<file path="config.mk">
export PLATFORM = asap7
export DESIGN_NAME = prog_clk_div_flat
export DESIGN_NICKNAME = d
export VERILOG_FILES = /design/src/rtl/prog_clk_div_pkg.sv /design/src/rtl/prog_clk_div_if.sv /design/src/rtl/prog_clk_div_cnt.sv /design/src/rtl/prog_clk_div.sv /design/src/flat_wrapper.sv
export SDC_FILE = /design/constraint.sdc
export NUM_CORES = 1
export LEC_CHECK = 0
export BUFFER_PORTS_ARGS = -buffer_cell BUFx2_ASAP7_75t_R
export CAP_MARGIN = 10
export CORE_MARGIN = 1
export CORE_UTILIZATION = 46
export CORNER = TC
export DETAILED_ROUTE_END_ITERATION = 10
export PLACE_DENSITY = 0.78
export SYNTH_ARGS = -nofsm -noshare
export SYNTH_HDL_FRONTEND = slang
export SYNTH_SLANG_ARGS = --single-unit
</file>
<file path="constraint.sdc">
# times in ps, capacitances in fF
create_clock -name clk_in -period 360 [get_ports clk_in]
set_clock_uncertainty 10 [all_clocks]
set_input_delay 18 -clock clk_in [delete_from_list [all_inputs] [get_ports clk_in]]
set_output_delay 18 -clock clk_in [all_outputs]
set_load 1 [all_outputs]
</file>
<file path="src/rtl/prog_clk_div_pkg.sv">
// rtl/prog_clk_div_pkg.sv - shared constants and types for the programmable clock divider
package prog_clk_div_pkg;

  localparam int          CNT_W_DEFAULT = 25;
  localparam int unsigned DIV_MIN       = 1;
  localparam int unsigned CLK_HZ        = 50_000_000;

  typedef enum logic {
    IDLE = 1'b0,
    RUN  = 1'b1
  } state_e;

endpackage

</file>
<file path="src/rtl/prog_clk_div_if.sv">
// rtl/prog_clk_div_if.sv - control/status bundle of prog_clk_div
// Optional sync_in signal present when PROG_CLK_DIV_SYNC_EN is defined.
interface prog_clk_div_if #(
  parameter int CNT_W = prog_clk_div_pkg::CNT_W_DEFAULT
);

  logic             en;
  logic [CNT_W-1:0] div_val;
  logic             div_load;
  logic             div_ack;
  logic             div_err;
  logic             busy;
  logic             tick;
  logic             clk_out;
  logic [CNT_W-1:0] cnt_out;
`ifdef PROG_CLK_DIV_SYNC_EN
  logic             sync_in;
`endif

  modport master (
`ifdef PROG_CLK_DIV_SYNC_EN
    output sync_in,
`endif
    output en, div_val, div_load,
    input  div_ack, div_err, busy, tick, clk_out, cnt_out
  );

  modport slave (
`ifdef PROG_CLK_DIV_SYNC_EN
    input  sync_in,
`endif
    input  en, div_val, div_load,
    output div_ack, div_err, busy, tick, clk_out, cnt_out
  );

endinterface

</file>
<file path="src/rtl/prog_clk_div_cnt.sv">
// rtl/prog_clk_div_cnt.sv - period counter with terminal compare, tick and clk_out registers
module prog_clk_div_cnt #(
  parameter int CNT_W = prog_clk_div_pkg::CNT_W_DEFAULT
) (
  input  logic             clk_in,
  input  logic             rst_n,
  input  logic             run_i,
  input  logic             clr_i,
  input  logic [CNT_W-1:0] div_active_i,
  output logic             wrap_o,
  output logic             tick_o,
  output logic             clk_out_o,
  output logic [CNT_W-1:0] cnt_o
);

  logic [CNT_W-1:0] cnt_q, cnt_d;
  logic             tick_q, tick_d;
  logic             clk_out_q, clk_out_d;
  logic             term;

  // Equality against div_active-1 so a shrinking divisor can never be overrun.
  assign term = run_i && (cnt_q == (div_active_i - CNT_W'(1)));

  always_comb begin
    cnt_d     = cnt_q;
    tick_d    = 1'b0;
    clk_out_d = clk_out_q;
    if (run_i) begin
      if (clr_i) begin
        cnt_d     = '0;
        clk_out_d = 1'b0;
      end else if (term) begin
        cnt_d     = '0;
        tick_d    = 1'b1;
        clk_out_d = ~clk_out_q;
      end else begin
        cnt_d = cnt_q + CNT_W'(1);
      end
    end
  end

  always_ff @(posedge clk_in or negedge rst_n) begin
    if (!rst_n) begin
      cnt_q     <= '0;
      tick_q    <= 1'b0;
      clk_out_q <= 1'b0;
    end else begin
      cnt_q     <= cnt_d;
      tick_q    <= tick_d;
      clk_out_q <= clk_out_d;
    end
  end

  assign wrap_o    = term;
  assign tick_o    = tick_q;
  assign clk_out_o = clk_out_q;
  assign cnt_o     = cnt_q;

endmodule

</file>
<file path="src/rtl/prog_clk_div.sv">
// rtl/prog_clk_div.sv - runtime-programmable tick/clock divider with load/ack divisor handshake
// Optional PROG_CLK_DIV_SYNC_EN adds a sync_in phase-alignment input.
module prog_clk_div
  import prog_clk_div_pkg::*;
#(
  parameter int          CNT_W     = CNT_W_DEFAULT,
  parameter int unsigned DIV_RESET = CLK_HZ / 2
) (
  input  logic           clk_in,
  input  logic           rst_n,
  prog_clk_div_if.slave  bus
);

  localparam logic [CNT_W-1:0] DIV_RST_V = CNT_W'(DIV_RESET);
  localparam logic [CNT_W-1:0] DIV_MIN_V = CNT_W'(DIV_MIN);

  state_e           mode;
  logic             run;
  logic             sync_clr;
  logic             wrap;
  logic             apply;
  logic             load_ok;
  logic             load_bad;

  logic [CNT_W-1:0] div_active_q, div_active_d;
  logic [CNT_W-1:0] pend_q, pend_d;
  logic             pend_valid_q, pend_valid_d;
  logic             ack_q, err_q;

  logic             tick_w;
  logic             clk_out_w;
  logic [CNT_W-1:0] cnt_w;

  assign mode = bus.en ? RUN : IDLE;
  assign run  = (mode == RUN);

`ifdef PROG_CLK_DIV_SYNC_EN
  assign sync_clr = bus.sync_in && run;
`else
  assign sync_clr = 1'b0;
`endif

  assign load_ok  = bus.div_load && (bus.div_val >= DIV_MIN_V);
  assign load_bad = bus.div_load && (bus.div_val <  DIV_MIN_V);
  assign apply    = wrap || sync_clr;

  // A load landing on the apply edge bypasses the pending register.
  always_comb begin
    div_active_d = div_active_q;
    pend_d       = pend_q;
    pend_valid_d = pend_valid_q;
    if (load_ok) begin
      pend_d       = bus.div_val;
      pend_valid_d = 1'b1;
    end
    if (apply) begin
      pend_valid_d = 1'b0;
      if (load_ok) begin
        div_active_d = bus.div_val;
      end else if (pend_valid_q) begin
        div_active_d = pend_q;
      end
    end
  end

  always_ff @(posedge clk_in or negedge rst_n) begin
    if (!rst_n) begin
      div_active_q <= DIV_RST_V;
      pend_q       <= '0;
      pend_valid_q <= 1'b0;
      ack_q        <= 1'b0;
      err_q        <= 1'b0;
    end else begin
      div_active_q <= div_active_d;
      pend_q       <= pend_d;
      pend_valid_q <= pend_valid_d;
      ack_q        <= load_ok;
      err_q        <= load_bad;
    end
  end

  prog_clk_div_cnt #(
    .CNT_W (CNT_W)
  ) u_cnt (
    .clk_in       (clk_in),
    .rst_n        (rst_n),
    .run_i        (run),
    .clr_i        (sync_clr),
    .div_active_i (div_active_q),
    .wrap_o       (wrap),
    .tick_o       (tick_w),
    .clk_out_o    (clk_out_w),
    .cnt_o        (cnt_w)
  );

  assign bus.div_ack = ack_q;
  assign bus.div_err = err_q;
  assign bus.busy    = pend_valid_q;
  assign bus.tick    = tick_w;
  assign bus.clk_out = clk_out_w;
  assign bus.cnt_out = cnt_w;

endmodule

</file>
<file path="src/flat_wrapper.sv">
// flat-port wrapper written by rule: the top's interface ports become plain ports
module prog_clk_div_flat import prog_clk_div_pkg::*;
#(
  parameter int          CNT_W     = CNT_W_DEFAULT,
  parameter int unsigned DIV_RESET = CLK_HZ / 2
)
  (clk_in, rst_n, bus_en, bus_div_val, bus_div_load, bus_div_ack, bus_div_err, bus_busy, bus_tick, bus_clk_out, bus_cnt_out);
  prog_clk_div_if #(.CNT_W(CNT_W)) bus_i ();
  input  logic clk_in;
  input  logic rst_n;
  input wire logic [$bits(bus_i.en)-1:0] bus_en;
  input wire logic [$bits(bus_i.div_val)-1:0] bus_div_val;
  input wire logic [$bits(bus_i.div_load)-1:0] bus_div_load;
  output wire logic [$bits(bus_i.div_ack)-1:0] bus_div_ack;
  output wire logic [$bits(bus_i.div_err)-1:0] bus_div_err;
  output wire logic [$bits(bus_i.busy)-1:0] bus_busy;
  output wire logic [$bits(bus_i.tick)-1:0] bus_tick;
  output wire logic [$bits(bus_i.clk_out)-1:0] bus_clk_out;
  output wire logic [$bits(bus_i.cnt_out)-1:0] bus_cnt_out;
  assign bus_i.en = bus_en;
  assign bus_i.div_val = bus_div_val;
  assign bus_i.div_load = bus_div_load;
  assign bus_div_ack = bus_i.div_ack;
  assign bus_div_err = bus_i.div_err;
  assign bus_busy = bus_i.busy;
  assign bus_tick = bus_i.tick;
  assign bus_clk_out = bus_i.clk_out;
  assign bus_cnt_out = bus_i.cnt_out;
  prog_clk_div #(.CNT_W(CNT_W), .DIV_RESET(DIV_RESET)) u_core (.clk_in(clk_in), .rst_n(rst_n), .bus(bus_i));
endmodule
</file>
<file path="asap7_excerpts/config.mk">
# Excerpt of asap7/config.mk
# A value set with ?= is a default, which the design's own settings replace.
export DONT_USE_CELLS          = *x1p*_ASAP7* *xp*_ASAP7*
export DONT_USE_CELLS          += SDF* ICG*
export IO_PLACER_H             ?= M4
export IO_PLACER_V             ?= M5
export PLACE_DENSITY ?= 0.60
export MIN_ROUTING_LAYER       ?= M2
export MIN_CLK_ROUTING_LAYER   ?= M4
export MAX_ROUTING_LAYER       ?= M7
</file>
<file path="asap7_excerpts/tech.lef">
# Excerpt of asap7/lef/asap7_tech_1x_201209.lef
LAYER M1
  TYPE ROUTING ;
  DIRECTION VERTICAL ;
  PITCH 0.036 ;
  WIDTH 0.018 ;
END M1
LAYER M2
  TYPE ROUTING ;
  DIRECTION HORIZONTAL ;
  WIDTH 0.018 ;
  PITCH 0.045 0.036 ;
END M2
LAYER M3
  TYPE ROUTING ;
  DIRECTION VERTICAL ;
  PITCH 0.036 ;
  WIDTH 0.018 ;
END M3
LAYER M4
  TYPE ROUTING ;
  DIRECTION HORIZONTAL ;
  PITCH 0.048 ;
  WIDTH 0.024 ;
END M4
LAYER M5
  TYPE ROUTING ;
  DIRECTION VERTICAL ;
  PITCH 0.048 ;
  WIDTH 0.024 ;
END M5
LAYER M6
  TYPE ROUTING ;
  DIRECTION HORIZONTAL ;
  PITCH 0.064 ;
  WIDTH 0.032 ;
END M6
LAYER M7
  TYPE ROUTING ;
  DIRECTION VERTICAL ;
  PITCH 0.064 ;
  WIDTH 0.032 ;
  TYPE ROUTING ;
  DIRECTION VERTICAL ;
END M7
# Excerpt of asap7/lef/asap7sc7p5t_28_R_1x_220121a.lef
SITE asap7sc7p5t
  CLASS CORE ;
  SIZE 0.054 BY 0.270 ;
END asap7sc7p5t
</file>
<file path="asap7_excerpts/setRC.tcl">
# Excerpt of asap7/setRC.tcl
# kohm/um and fF/um, for estimates until the routed wires are extracted.
set_layer_rc -layer M2 -resistance 4.62311E-02 -capacitance 1.84542E-01
set_layer_rc -layer M3 -resistance 3.63251E-02 -capacitance 1.53955E-01
set_layer_rc -layer M4 -resistance 2.03083E-02 -capacitance 1.89434E-01
set_layer_rc -layer M5 -resistance 1.93005E-02 -capacitance 1.71593E-01
set_layer_rc -layer M6 -resistance 1.18619E-02 -capacitance 1.76146E-01
set_layer_rc -layer M7 -resistance 1.25311E-02 -capacitance 1.47030E-01
set_wire_rc -signal -resistance 3.23151E-02 -capacitance 1.73323E-01
set_wire_rc -clock -resistance 5.13971E-02 -capacitance 1.44549E-01
</file>
<file path="asap7_excerpts/cells.lib">
/* Parts of the Liberty data used for synthesis and timing (excerpt, values as in the source). It
   holds, for a selection of cell families, the type with the most instances after synthesis of run
   1. Some cells of the worst setup path after synthesis of run 1 are included. Delay tables are
   given for some arcs of that path, cut to the rows and columns near its slews and loads. Where
   several tables fit an arc's edges, the slowest sets its delay; tables that set no delay on this
   path are left out. Units and nominal conditions, the same in each file, are given once. Other
   cells, attributes and tables are omitted. */
/* asap7/lib/NLDM/asap7sc7p5t_AO_RVT_TT_nldm_211120.lib.gz */
library (asap7sc7p5t_AO_RVT_TT_nldm_211120) {
  delay_model : table_lookup;
  capacitive_load_unit (1,ff);
  leakage_power_unit : "1pW";
  time_unit : "1ps";
  voltage_unit : "1V";
  nom_temperature : 25;
  nom_voltage : 0.7;
  operating_conditions (PVT_0P7V_25C) {
    process : 1;
    temperature : 25;
    voltage : 0.7;
  }
  lu_table_template (delay_template_7x7_x1) {
    variable_1 : input_net_transition;
    variable_2 : total_output_net_capacitance;
  }
  cell (AO31x2_ASAP7_75t_R) {
    area : 0.23328;
    pin (Y) {
      direction : output;
      function : "(A1 * A2 * A3) + (B)";
      timing () {
        related_pin : "A2";
        timing_sense : positive_unate;
        timing_type : combinational;
        cell_rise (delay_template_7x7_x1) {
          index_1 ("10, 20, 40");
          index_2 ("1.44, 2.88");
          values ( \
            "22.2094, 25.8761", \
            "24.5437, 28.2019", \
            "28.5188, 32.259" \
          );
        }
      }
    }
    pin (A1) {
      direction : input;
      capacitance : 1.10756;
      rise_capacitance : 1.09548;
      fall_capacitance : 1.10756;
    }
    pin (A2) {
      direction : input;
      capacitance : 1.03094;
      rise_capacitance : 1.03094;
      fall_capacitance : 1.02899;
    }
    pin (A3) {
      direction : input;
      capacitance : 1.02065;
      rise_capacitance : 1.02065;
      fall_capacitance : 1.01781;
    }
    pin (B) {
      direction : input;
      capacitance : 0.911775;
      rise_capacitance : 0.911775;
      fall_capacitance : 0.910546;
    }
  }
}
/* asap7/lib/NLDM/asap7sc7p5t_INVBUF_RVT_TT_nldm_220122.lib.gz */
library (asap7sc7p5t_INVBUF_RVT_TT_nldm_211120) {
  lu_table_template (delay_template_7x7_x1) {
    variable_1 : input_net_transition;
    variable_2 : total_output_net_capacitance;
  }
  cell (BUFx6f_ASAP7_75t_R) {
    area : 0.1458;
    pin (Y) {
      direction : output;
      function : "A";
      timing () {
        related_pin : "A";
        timing_sense : positive_unate;
        timing_type : combinational;
        cell_rise (delay_template_7x7_x1) {
          index_1 ("20, 40");
          index_2 ("11.52, 23.04, 46.08");
          values ( \
            "26.3731, 34.3126, 49.7557", \
            "31.4782, 39.4574, 54.9336" \
          );
        }
      }
    }
    pin (A) {
      direction : input;
      capacitance : 1.20287;
      rise_capacitance : 1.20169;
      fall_capacitance : 1.20287;
    }
  }
  cell (INVx1_ASAP7_75t_R) {
    area : 0.04374;
    leakage_power () {
      value : 51.1588;
    }
    pin (Y) {
      direction : output;
      function : "!A";
    }
    pin (A) {
      direction : input;
      capacitance : 0.619928;
      rise_capacitance : 0.619928;
      fall_capacitance : 0.619647;
    }
  }
}
/* asap7/lib/NLDM/asap7sc7p5t_OA_RVT_TT_nldm_211120.lib.gz */
library (asap7sc7p5t_OA_RVT_TT_nldm_211120) {
  lu_table_template (delay_template_7x7_x1) {
    variable_1 : input_net_transition;
    variable_2 : total_output_net_capacitance;
  }
  cell (OA21x2_ASAP7_75t_R) {
    area : 0.10206;
    leakage_power () {
      value : 177.822;
    }
    pin (Y) {
      direction : output;
      function : "(A1 * B) + (A2 * B)";
      timing () {
        related_pin : "B";
        timing_sense : positive_unate;
        timing_type : combinational;
        when : "(A1 * !A2)";
        cell_rise (delay_template_7x7_x1) {
          index_1 ("5, 10, 20");
          index_2 ("1.44, 2.88");
          values ( \
            "21.7928, 25.4705", \
            "22.9436, 26.6196", \
            "25.2324, 28.9025" \
          );
        }
      }
    }
    pin (A1) {
      direction : input;
      capacitance : 0.554684;
      rise_capacitance : 0.547145;
      fall_capacitance : 0.554684;
    }
    pin (A2) {
      direction : input;
      capacitance : 0.584891;
      rise_capacitance : 0.583924;
      fall_capacitance : 0.584891;
    }
    pin (B) {
      direction : input;
      capacitance : 0.572654;
      rise_capacitance : 0.572654;
      fall_capacitance : 0.565111;
    }
  }
}
/* asap7/lib/NLDM/asap7sc7p5t_SEQ_RVT_TT_nldm_220123.lib */
library (asap7sc7p5t_SEQ_RVT_TT_nldm_220123) {
  lu_table_template (delay_template_7x7) {
    variable_1 : input_net_transition;
    variable_2 : total_output_net_capacitance;
  }
  cell (DFFASRHQNx1_ASAP7_75t_R) {
    area : 0.37908;
    leakage_power () {
      value : 288.555;
    }
    pin (QN) {
      direction : output;
      function : "IQN";
      timing () {
        related_pin : "CLK";
        timing_sense : non_unate;
        timing_type : rising_edge;
        cell_rise (delay_template_7x7) {
          index_1 ("5, 10, 20");
          index_2 ("2.88, 5.76");
          values ( \
            "65.0016, 79.1087", \
            "66.7304, 80.8384", \
            "70.0939, 84.197" \
          );
        }
      }
    }
    pin (CLK) {
      direction : input;
      capacitance : 0.462899;
      rise_capacitance : 0.462899;
      fall_capacitance : 0.461096;
    }
    pin (D) {
      direction : input;
      capacitance : 0.561679;
      rise_capacitance : 0.561679;
      fall_capacitance : 0.558755;
    }
    pin (RESETN) {
      direction : input;
      capacitance : 0.73979;
      rise_capacitance : 0.73979;
      fall_capacitance : 0.737324;
    }
    pin (SETN) {
      direction : input;
      capacitance : 1.07945;
      rise_capacitance : 1.07724;
      fall_capacitance : 1.07945;
    }
    ff (IQN,IQNN) {
      clear : "!SETN";
      clocked_on : "CLK";
      next_state : "!D";
      preset : "!RESETN";
    }
  }
}
/* asap7/lib/NLDM/asap7sc7p5t_SIMPLE_RVT_TT_nldm_211120.lib.gz */
library (asap7sc7p5t_SIMPLE_RVT_TT_nldm_211120) {
  lu_table_template (delay_template_7x7_x1) {
    variable_1 : input_net_transition;
    variable_2 : total_output_net_capacitance;
  }
  cell (AND2x2_ASAP7_75t_R) {
    area : 0.08748;
    pin (Y) {
      direction : output;
      function : "(A * B)";
      timing () {
        related_pin : "A";
        timing_sense : positive_unate;
        timing_type : combinational;
        cell_rise (delay_template_7x7_x1) {
          index_1 ("20, 40");
          index_2 ("2.88, 5.76");
          values ( \
            "26.7769, 33.0713", \
            "30.6699, 37.0588" \
          );
        }
      }
    }
    pin (A) {
      direction : input;
      capacitance : 0.483326;
      rise_capacitance : 0.483326;
      fall_capacitance : 0.470103;
    }
    pin (B) {
      direction : input;
      capacitance : 0.526322;
      rise_capacitance : 0.526025;
      fall_capacitance : 0.526322;
    }
  }
  cell (AND4x2_ASAP7_75t_R) {
    area : 0.11664;
    pin (Y) {
      direction : output;
      function : "(A * B * C * D)";
      timing () {
        related_pin : "B";
        timing_sense : positive_unate;
        timing_type : combinational;
        cell_rise (delay_template_7x7_x1) {
          index_1 ("40, 80");
          index_2 ("1.44, 2.88, 5.76");
          values ( \
            "42.3381, 47.066, 54.6744", \
            "49.8737, 54.7035, 62.5484" \
          );
        }
      }
    }
    pin (A) {
      direction : input;
      capacitance : 0.594102;
      rise_capacitance : 0.593134;
      fall_capacitance : 0.594102;
    }
    pin (B) {
      direction : input;
      capacitance : 0.551155;
      rise_capacitance : 0.551155;
      fall_capacitance : 0.540222;
    }
    pin (C) {
      direction : input;
      capacitance : 0.548683;
      rise_capacitance : 0.548683;
      fall_capacitance : 0.536434;
    }
    pin (D) {
      direction : input;
      capacitance : 0.565816;
      rise_capacitance : 0.565816;
      fall_capacitance : 0.553128;
    }
  }
  cell (AND5x1_ASAP7_75t_R) {
    area : 0.11664;
    pin (Y) {
      direction : output;
      function : "(A * B * C * D * E)";
      timing () {
        related_pin : "B";
        timing_sense : positive_unate;
        timing_type : combinational;
        cell_rise (delay_template_7x7_x1) {
          index_1 ("5, 10, 20, 40");
          index_2 ("5.76, 11.52");
          values ( \
            "57.1974, 80.7269", \
            "58.3083, 81.8358", \
            "60.5569, 84.0896", \
            "64.9931, 88.5397" \
          );
        }
      }
    }
    pin (A) {
      direction : input;
      capacitance : 0.515454;
      rise_capacitance : 0.513543;
      fall_capacitance : 0.515454;
    }
    pin (B) {
      direction : input;
      capacitance : 0.467662;
      rise_capacitance : 0.467662;
      fall_capacitance : 0.45698;
    }
    pin (C) {
      direction : input;
      capacitance : 0.466734;
      rise_capacitance : 0.466734;
      fall_capacitance : 0.454886;
    }
    pin (D) {
      direction : input;
      capacitance : 0.468173;
      rise_capacitance : 0.468173;
      fall_capacitance : 0.455267;
    }
    pin (E) {
      direction : input;
      capacitance : 0.505024;
      rise_capacitance : 0.505024;
      fall_capacitance : 0.491115;
    }
  }
  cell (NAND2x1_ASAP7_75t_R) {
    area : 0.08748;
    leakage_power () {
      value : 91.2355;
    }
    pin (Y) {
      direction : output;
      function : "(!A) + (!B)";
    }
    pin (A) {
      direction : input;
      capacitance : 0.990183;
      rise_capacitance : 0.990183;
      fall_capacitance : 0.953971;
    }
    pin (B) {
      direction : input;
      capacitance : 0.990331;
      rise_capacitance : 0.988843;
      fall_capacitance : 0.990331;
    }
  }
}
</file>
Word level (Yosys, flattened, before mapping)
Index checks and enable logic that the tools add are counted.
W data, S select, Z words.
{"block": "classes", "addsub": 2, "mul": 0, "div": 0, "n_lt_le_gt_ge": 2, "n_eq_ne": 1, "shift": 0, "mux": 8, "bitwise_logic": 1, "reduce_logical": 7}
{"operator": "$mux W25", "count": 3}
{"operator": "$add A25 B1 Y25 const B", "count": 1}
{"operator": "$eq A25 B25 Y1", "count": 1}
{"operator": "$ge A25 B1 Y1 const B", "count": 1}
{"operator": "$lt A25 B1 Y1 const B", "count": 1}
{"operator": "$sub A25 B1 Y25 const B", "count": 1}
{"operator": "$mux W1", "count": 5}
{"operator": "$reduce_and A2 Y1", "count": 2}
{"operator": "$reduce_bool A2 Y1", "count": 2}
{"operator": "$logic_and A1 B1 Y1", "count": 3}
{"operator": "$not A1 Y1", "count": 1}
{"block": "totals", "regBits": 80, "latchBits": 0, "ramBits": 0, "rom_bits": 0, "output_inout_bits": 30, "memories": 0}

Depth between registers and ports, before layout
Gate-level depths: netlist of run 1.
{"block": "depth", "ltp_word": 5, "depth_mapped": 11}

By module
A second synthesis of run 1 with hierarchy kept.
{"block": "hier_totals", "cells_unflattened": 488, "area_unflattened_um2": 70.363}
{"mod": "prog_clk_div_cnt", "n_inst": 1, "cells_per_inst": 276, "area_each_um2": 36.173, "seq_area_each_um2": 10.235}
{"mod": "prog_clk_div", "n_inst": 1, "cells_per_inst": 212, "area_each_um2": 34.190, "seq_area_each_um2": 20.091}

Least setup slack after synthesis of run 1
OpenSTA, ideal clock, no wires.
{"block": "synth_path", "kind": "register to register", "start": "register u_core.div_active_q[1]", "end": "register u_core.div_active_q[23]", "setup_ps": 18.8, "t_arrival_ps": 384.3, "path_slack_ps": -53.0, "path_stages_with_launch": 11, "period_less_slack_ps": 413.0, "path_cell_list": "DFFASRHQNx1 > AND4x2 > BUFx3 > AND2x2 > AO211x2 > AND5x1 > AND5x1 > BUFx6f > BUFx12f > AO31x2 > OA21x2"}
{"block": "synth_between", "elab_chain_len": 4}
{"element": "from (decl)", "line": "prog_clk_div.sv:25", "rtl": "logic [CNT_W-1:0] div_active_q, div_active_d;"}
{"element": "from (signal assigned)", "line": "prog_clk_div.sv:74", "rtl": "div_active_q <= div_active_d;"}
{"element": "$sub A25 B1 Y25", "line": "prog_clk_div_cnt.sv:22", "rtl": "assign term = run_i && (cnt_q == (div_active_i - CNT_W'(1)));"}
{"element": "$eq A25 B25 Y1", "line": "prog_clk_div_cnt.sv:22"}
{"element": "$logic_and A1 B1 Y1", "line": "prog_clk_div_cnt.sv:22"}
{"element": "$reduce_and A2 Y1 (no source line)"}
Every way passes these cells.
A chain may end at the register's enable or synchronous reset.

Final worst setup path of run 1
{"block": "layout_path", "start": "register u_core.div_active_q[2]", "end": "register u_core.u_cnt.cnt_q[1] (netlist: u_core.u_cnt.cnt_o[1])"}
{"block": "layout_between", "elab_chain_len": 4}
{"element": "$sub A25 B1 Y25", "line": "prog_clk_div_cnt.sv:22"}
{"element": "$eq A25 B25 Y1", "line": "prog_clk_div_cnt.sv:22"}
{"element": "$logic_and A1 B1 Y1", "line": "prog_clk_div_cnt.sv:22"}
{"element": "$mux W25", "line": "prog_clk_div_cnt.sv:32", "rtl": "end else if (term) begin"}
{"element": "to (signal assigned)", "line": "prog_clk_div_cnt.sv:48", "rtl": "cnt_q <= cnt_d;"}
{"element": "to (decl)", "line": "prog_clk_div_cnt.sv:16", "rtl": "logic [CNT_W-1:0] cnt_q, cnt_d;"}
Every way passes these cells.

The excerpt's cells in the synthesized netlist of run 1
{"cell_type": "DFFASRHQNx1", "count": 80, "area_um2": 30.326}
{"cell_type": "INVx1", "count": 61, "area_um2": 2.668}
{"cell_type": "OA21x2", "count": 53, "area_um2": 5.409}
{"cell_type": "NAND2x1", "count": 41, "area_um2": 3.587}
{"cell_type": "AO31x2", "count": 26, "area_um2": 6.065}
{"cell_type": "AND2x2", "count": 21, "area_um2": 1.837}
{"cell_type": "BUFx6f", "count": 10, "area_um2": 1.458}
{"cell_type": "AND5x1", "count": 9, "area_um2": 1.050}
{"cell_type": "AND4x2", "count": 6, "area_um2": 0.700}
{"cell_type": "types not in the excerpt (29)", "count": 181, "area_um2": 22.001}
{"cell_type": "total", "count": 488, "area_um2": 75.102}

Cell delays on the worst setup path before layout of run 1
OpenSTA, ideal clock, no wires.
{"block": "synth_path_start", "kind": "register to register", "launch_clk_at_ps": 0.0}
{"cell_type": "DFFASRHQNx1", "pins": "CLK->QN", "edges": "rise->rise", "in_slew_ps": 0.0, "load_fF": 4.12, "cell_delay_ps": 69.4, "t_out_ps": 69.4}
{"cell_type": "AND4x2", "pins": "B->Y", "edges": "rise->rise", "in_slew_ps": 49.6, "load_fF": 1.77, "cell_delay_ps": 45.2, "t_out_ps": 114.6}
{"cell_type": "BUFx3", "pins": "A->Y", "edges": "rise->rise", "in_slew_ps": 18.8, "load_fF": 7.57, "cell_delay_ps": 29.0, "t_out_ps": 143.6}
{"cell_type": "AND2x2", "pins": "A->Y", "edges": "rise->rise", "in_slew_ps": 26.3, "load_fF": 5.21, "cell_delay_ps": 33.1, "t_out_ps": 176.7}
{"cell_type": "AO211x2", "pins": "A1->Y", "edges": "rise->rise", "in_slew_ps": 27.9, "load_fF": 0.97, "cell_delay_ps": 32.9, "t_out_ps": 209.6}
{"cell_type": "AND5x1", "pins": "B->Y", "edges": "rise->rise", "in_slew_ps": 11.4, "load_fF": 0.47, "cell_delay_ps": 37.0, "t_out_ps": 246.6}
{"cell_type": "AND5x1", "pins": "D->Y", "edges": "rise->rise", "in_slew_ps": 14.6, "load_fF": 1.20, "cell_delay_ps": 43.4, "t_out_ps": 290.1}
{"cell_type": "BUFx6f", "pins": "A->Y", "edges": "rise->rise", "in_slew_ps": 20.8, "load_fF": 14.81, "cell_delay_ps": 28.8, "t_out_ps": 318.9}
{"cell_type": "BUFx12f", "pins": "A->Y", "edges": "rise->rise", "in_slew_ps": 26.1, "load_fF": 10.31, "cell_delay_ps": 23.7, "t_out_ps": 342.6}
{"cell_type": "AO31x2", "pins": "A2->Y", "edges": "rise->rise", "in_slew_ps": 13.4, "load_fF": 0.57, "cell_delay_ps": 20.8, "t_out_ps": 363.4}
{"cell_type": "OA21x2", "pins": "B->Y", "edges": "rise->rise", "in_slew_ps": 10.6, "load_fF": 0.56, "cell_delay_ps": 20.8, "t_out_ps": 384.3}
{"block": "synth_capture", "t_arrival_ps": 384.3, "required_ps": 331.2, "path_slack_ps": -53.0}

==> results of run 1 <==
==> logic make-up (layout without fill, tap and decap cells) <==
group | count (synthesis) | after routing | share of synthesized area (%)
AO/OA/AOI/OAI | 108 | 108 | 19.80
XOR/XNOR | 46 | 46 | 9.843
buffers and inverters | 87 | 321 | 7.998
flip-flops | 80 | 80 | 40.38
other | 1 | 80 | 0.05824
AND/OR/NAND/NOR | 166 | 169 | 21.92
==> state kept, by name, indices dropped and copies added (netlist names) <==
name / cells
u_core.div_active_q: 25
u_core.pend_q: 25
u_core.u_cnt.cnt_o: 25
u_core.bus.busy: 1
u_core.bus.div_ack: 1
u_core.bus.div_err: 1
u_core.u_cnt.clk_out_o: 1
u_core.u_cnt.tick_o: 1
==> how the worst max path moves through the flow <==
stage,start,end,depth (start not counted)
6_report,u_core.div_active_q[2],u_core.u_cnt.cnt_o[1],10
5_1_grt,u_core.div_active_q[2],u_core.u_cnt.cnt_o[1],10
4_1_cts,u_core.div_active_q[0],u_core.u_cnt.cnt_o[1],9
3_5_place_dp,u_core.div_active_q[3],u_core.div_active_q[0],9
3_3_place_gp,u_core.div_active_q[0],u_core.div_active_q[6],9
2_1_floorplan,u_core.div_active_q[5],u_core.div_active_q[23],10
==> worst max-delay path, cell delays in order, from the launching register on <==
cell and delay, ps:
DFFASRHQNx1 65, AND4x2 51, BUFx6f 24, AND3x1 27, XNOR2x2 36, AND3x1 19
AND5x2 40, BUFx6f 25, NAND3x2 25, BUFx6f 30, AND3x1 28
==> power by group through the flow <==
stage,registers (mW),logic [mW],clock network (mW)
2_1_floorplan,0.256,0.140,0
3_3_place_gp,0.249,0.209,0
3_5_place_dp,0.250,0.212,0
4_1_cts,0.242,0.235,0.180
5_1_grt,0.244,0.259,0.190
6_report,0.242,0.249,0.182
==> cell type report <==
class / count / share of cell area (%)
Inverter: 61 / 2.577
Tap cell: 94 / 2.648
Timing Repair Buffer: 244 / 20.26
Sequential cell: 80 / 29.29
Clock buffer: 15 / 1.732
Tie cell: 80 / 3.380
Clock inverter: 1 / 0.08449
Multi-Input combinational cell: 323 / 40.02
==> routing by layer <==
layer	track usage [%]	wire length, um	vias up
M1	-	-	2218
M2	22.29	651	3268
M3	21.86	952	355
M4	2.012	147	40
M5	2.537	42	0
M6	0	0	0
M7	0	0	-
==> stage by stage <==
step | std cells | setup WS, ps
floorplan | 567 | -42.43
global placement | 781 | -62.87
detailed placement | 781 | -70.42
CTS | 884 | -35.03
global route | 898 | -47.42
finish | 898 | -41.56
==> repair_timing <==
action	CTS	global route
setup buffers	15	8
hold buffers	65	4
setup endpoints to repair	53	53
pin swaps	43	19
endpoints found under the hold margin	85	4
resized for setup	31	9
gates cloned	7	2
==> cell usage in the layout, fill, tap and decap left out, types with 2 or more instances in the layout <==
master	netlist	layout
AND2x2	21	7
AND2x4	1	15
AND3x1	27	25
AND3x2	1	2
AND4x1	13	12
AND4x2	6	7
AND5x1	9	4
AND5x2	0	5
AO21x1	9	9
AO31x2	26	26
AOI21x1	2	2
AOI22x1	2	2
BUFx10	1	2
BUFx12f	2	3
BUFx2	7	129
BUFx3	2	98
BUFx4	0	9
BUFx6f	10	14
BUFx8	0	3
DFFASRHQNx1	80	80
INVx1	61	61
NAND2x1	41	41
NAND3x1	7	7
NAND3x2	2	5
NOR2x1	2	2
OA21x2	53	53
OAI21x1	11	11
OR2x2	6	6
OR3x1	13	13
OR4x1	12	12
OR5x1	5	5
TIEHIx1	1	80
XNOR2x2	32	32
XOR2x2	13	13
==> metrics.csv, run 1 <==
metric;value;unit
cp.arrival;440;ps
peakVddDrop;2114;uV
start_util;46.44;%
fillers;663;
cts_sinks;80;
num_vias;5881;
dp_hpwl;1209;um
min_from;bus_div_val[4];
ff2ff_setup_slack;-42;ps
drt-pass1-iter-count;4;
ys_seq_area_share;40.38;%
multi_input_area;41.44;um2
violations;setup timing;
internal-power;0.4559;mW
worst_slew_pin_slew;96.89;ps
wirelength;1793;um
fin_crit;401.6;ps
die-height;14.78;um
register_area;30.33;um2
postLayoutCoreUtil;64.02;%
dpl_cell_area;91.05;um2
grt_pass1_vias;5546;
synth-main-ff-cell;DFFASRHQNx1;
worst_hold_path_type;in2reg;
synth_async_sr_flop_share;100.0;%
die_w;14.78;um
tns;-1748;ps
crit_fanout;8;
drt_iter0_drc;65;
coreArea;161.7;um2
clk_pin_slew;25;ps
h-tree-depth;3;
syn_area_per_cell;0.1539;um2
path_class;reg2reg;
fin_nets;828;
synth_commonest_cells;DFFASRHQNx1, INVx1, OA21x2;
r2r-end;u_core.u_cnt.cnt_o[1];
cts_root_buf;BUFx4;
p_leak;91.46;nW
ys_ff_latch;80;
run_status;finished with violations;
netlist_instances;488;
r2r-start;u_core.div_active_q[2];
clk_latency;66;ps
antenna_left;0;
n_antenna_cell;0;
slew_violations;0;
grt_max_degree;39;
sw_frac_of_total;32.29;%
synth_area_leaders;DFFASRHQNx1, AO31x2, OA21x2, XNOR2x2, NAND2x1;
routedWlPerCell;1.997;um
setup_violations;53;
via_per_inst;6.549;
hold-path-cell-count;4;
ff2ff_path_depth;10;
grt_usage;10.04;%
remaining_drc_errors;0;
grt_pass1_wl;2747;um
hold_viol_final;0;
end_kind;register;
worst_setup_path_start_kind;register;
relSlewSlack;69.72;%
ys_warn_count;1;
portBuffers;58;
layout_setup_ws;-41.56;ps
yosysUniqueCellTypes;38;
hold_end;u_core.pend_q[4];
syn-cell-area;75.10;um2
finalPower;0.6734;mW
gp_congestion;0.5546;
p_per_area;6504;nW/um2
netlist.area_leader.share;40.38;%
combPwrFrac;36.9;%
synth_most_common_cell;DFFASRHQNx1;
netlist.top_cell.by_area;DFFASRHQNx1;
dieArea;218.4;um2
cts.path.max_buffers;2;
ios;59;
whs;2.535;ps
rsz0062_at_grt;yes;
cts_made_buffers;9;
switching_power;0.2174;mW
num_rows;47;
maxCapViolCount;0;
critPathRequiredTime;398;ps
final_area;103.5;um2
layout-drive-gt1-share;54.10;%
overflow;0;
power_frac_seq;36.0;%
clkPwrFrac;27.1;%
finalCritPeriodShare;111.5;%
areaGrowthSynthToFinish;37.86;%
fmax;2.490;GHz
cts_tree;done;
Power figures use the tool's default switching activity.
==> run 2: changes to the inputs <==
Settings changed: SYNTH_HIERARCHICAL set to 1, SYNTH_MINIMUM_KEEP_SIZE set to 0.
==> metrics.csv, run 2 <==
metric;value;unit
layout-drive-gt1-share;48.79;%
fin_nets;848;
num_vias;5662;
dp_cells;801;
cts.path.max_buffers;2;
yosysUniqueCellTypes;35;
path_cells;INVx2 -> OR5x1 -> OR4x1 -> OR4x1 -> OAI21x1 -> AND5x1 -> AND5x2 -> OA21x2 -> OAI21x1 -> BUFx10 -> NAND2x1 -> OA21x2;
layout_setup_ws;-136.5;ps
dp_hpwl;1111;um
synth-main-ff-cell;DFFASRHQNx1;
via_per_inst;6.195;
num_rows;45;
worst_slew_pin_slew;141.4;ps
portBuffers;58;
run_status;finished with violations;
rsz0062_at_grt;yes;
cts_root_buf;BUFx4;
synth_async_sr_flop_share;100.0;%
hold_viol_final;0;
grt_max_degree;28;
ios;59;
max_stage_delay;66;ps
cts_made_buffers;9;
violations;setup timing;
critPathRequiredTime;398;ps
cp.arrival;535;ps
overflow;0;
remaining_drc_errors;0;
final_cell_count_no_fill;914;
end_kind;register;
drt_iter0_drc;113;
final_cell_mix;BUFx2, BUFx3, DFFASRHQNx1, TIEHIx1, INVx1;
fin_crit;496.5;ps
cts_tree;done;
ys_seq_area_share;43.10;%
coreArea;149.6;um2
worst_setup_path_start_kind;register;
drt-pass1-iter-count;2;
path_buf_inv;2;
areaGrowthSynthToFinish;39.70;%
netlist.top_cell.by_area;DFFASRHQNx1;
worst_hold_path_type;in2reg;
setup_violations;53;
whs;4.899;ps
maxCapViolCount;0;
hold-path-cell-count;5;
die_w;14.37;um
peakVddDrop;1644;uV
grt_pass1_wl;2547;um
synth_most_common_cell;DFFASRHQNx1;
syn_area_per_cell;0.1442;um2
crit_fanout;25;
synth_area_leaders;DFFASRHQNx1, NAND2x1, XNOR2x2, OAI21x1, OA21x2;
h-tree-depth;3;
dieArea;206.4;um2
crit_cells;12;
routedWlPerCell;1.712;um
wirelength;1565;um
fillers;697;
start_util;47.04;%
layout_commonest_cell;BUFx2;
synth_commonest_cells;DFFASRHQNx1, INVx1, NAND2x1;
path_class;reg2reg;
cts_sinks;80;
slew_violations;0;
n_antenna_cell;0;
finalCritPeriodShare;137.9;%
relSlewSlack;55.83;%
grt_usage;9.544;%
ys_ff_latch;80;
die-height;14.37;um
fmax;2.014;GHz
slowest_stage;DFFASRHQNx1;
antenna_left;0;
clk_pin_slew;26;ps
netlist_instances;488;
ys_warn_count;34;
netlist.area_leader.share;43.10;%
crit_family;simple AND/OR/NAND/NOR gates;
tns;-6369;ps
grt_pass1_vias;5327;
clk_latency;65;ps
ff2ff_path_depth;12;
p_leak;96.66;nW
syn-cell-area;70.36;um2
p_per_area;4802;nW/um2
gp_congestion;0.5463;
==> run 2: area by class of cell <==
cell class	count	area, um2	area share (%)
Tie cell	84	3.674	3.738
Multi-Input combinational cell	317	35.31	35.92
Tap cell	90	2.624	2.670
Sequential cell	80	30.33	30.85
Inverter	66	2.960	3.011
Timing Repair Buffer	261	21.72	22.10
Clock buffer	12	1.341	1.365
Clock inverter	4	0.3353	0.3411
==> run 2: power breakdown <==
| group | total, mW | switching (mW) | internal (mW) | leakage (nW) |
|---|---|---|---|---|
| logic | 0.0913 | 0.0489 | 0.0423 | 80.7 |
| registers | 0.213 | 0.00722 | 0.205 | 13.9 |
| clock network | 0.168 | 0.0965 | 0.0716 | 2.00 |
==> run 2: per-stage QoR <==
stage	total power [mW]	area, um2	utilization, %	worst slack (ps)
floorplan	0.2636	74.30	-	-133.4
finish	0.4720	98.30	65.71	-136.5
global route	0.4864	98.30	65.71	-143.5
CTS	0.4705	97.86	65.42	-130.2
global placement	0.2885	88.38	59.08	-121.8
detailed placement	0.2904	88.38	59.08	-132.4
==> run 2: final timing paths <==
check	from	endpoint	slack, ps
max in group asynchronous	rst_n	u_core/div_active_q[19]	246
setup reg to reg	u_core/div_active_q[2]	u_core/div_active_q[11]	-137
hold / removal	bus_div_val[20]	u_core/pend_q[20]	5
min in group asynchronous	rst_n	u_core/u_cnt/cnt_o[23]	13
hold reg to reg	u_core/pend_q[11]	u_core/pend_q[11]	44
setup / recovery	u_core/div_active_q[2]	u_core/div_active_q[11]	-137
==> run 2: cell families (layout without fill, tap and decap cells) <==
group | Yosys count | after routing | synth area share [%]
AND/OR/NAND/NOR | 181 | 181 | 24.45
buffers and inverters | 88 | 343 | 7.232
AO/OA/AOI/OAI | 87 | 87 | 13.86
flip-flops | 80 | 80 | 43.10
XOR/XNOR | 48 | 48 | 10.98
other | 3 | 84 | 0.1865
adder cells (fa/ha/maj) | 1 | 1 | 0.1865
==> run 2: worst reg2reg max path: stages (launching register included) <==
cell         delay [ps]
DFFASRHQNx1          66
INVx2                11
OR5x1                65
OR4x1                47
OR4x1                48
OAI21x1              19
AND5x1               48
AND5x2               44
OA21x2               25
OAI21x1              16
BUFx10               33
NAND2x1              25
OA21x2               23
==> run 2: layer usage <==
| metal | GRT usage (%) | up-vias | wire length, um |
|---|---|---|---|
| M1 | - | 2193 | - |
| M2 | 20.73 | 3100 | 565 |
| M3 | 20.67 | 327 | 836 |
| M4 | 2.056 | 42 | 125 |
| M5 | 2.717 | 0 | 37 |
| M6 | 0 | 0 | 0 |
| M7 | 0 | - | 0 |
==> run 2: repair_timing <==
item,CTS,global route
hold endpoints to repair,76,0
resized for setup,18,8
pin swaps,14,15
endpoints found under the setup margin,53,53
cloned,2,1
setup buffers,8,1
hold buffers,86,0
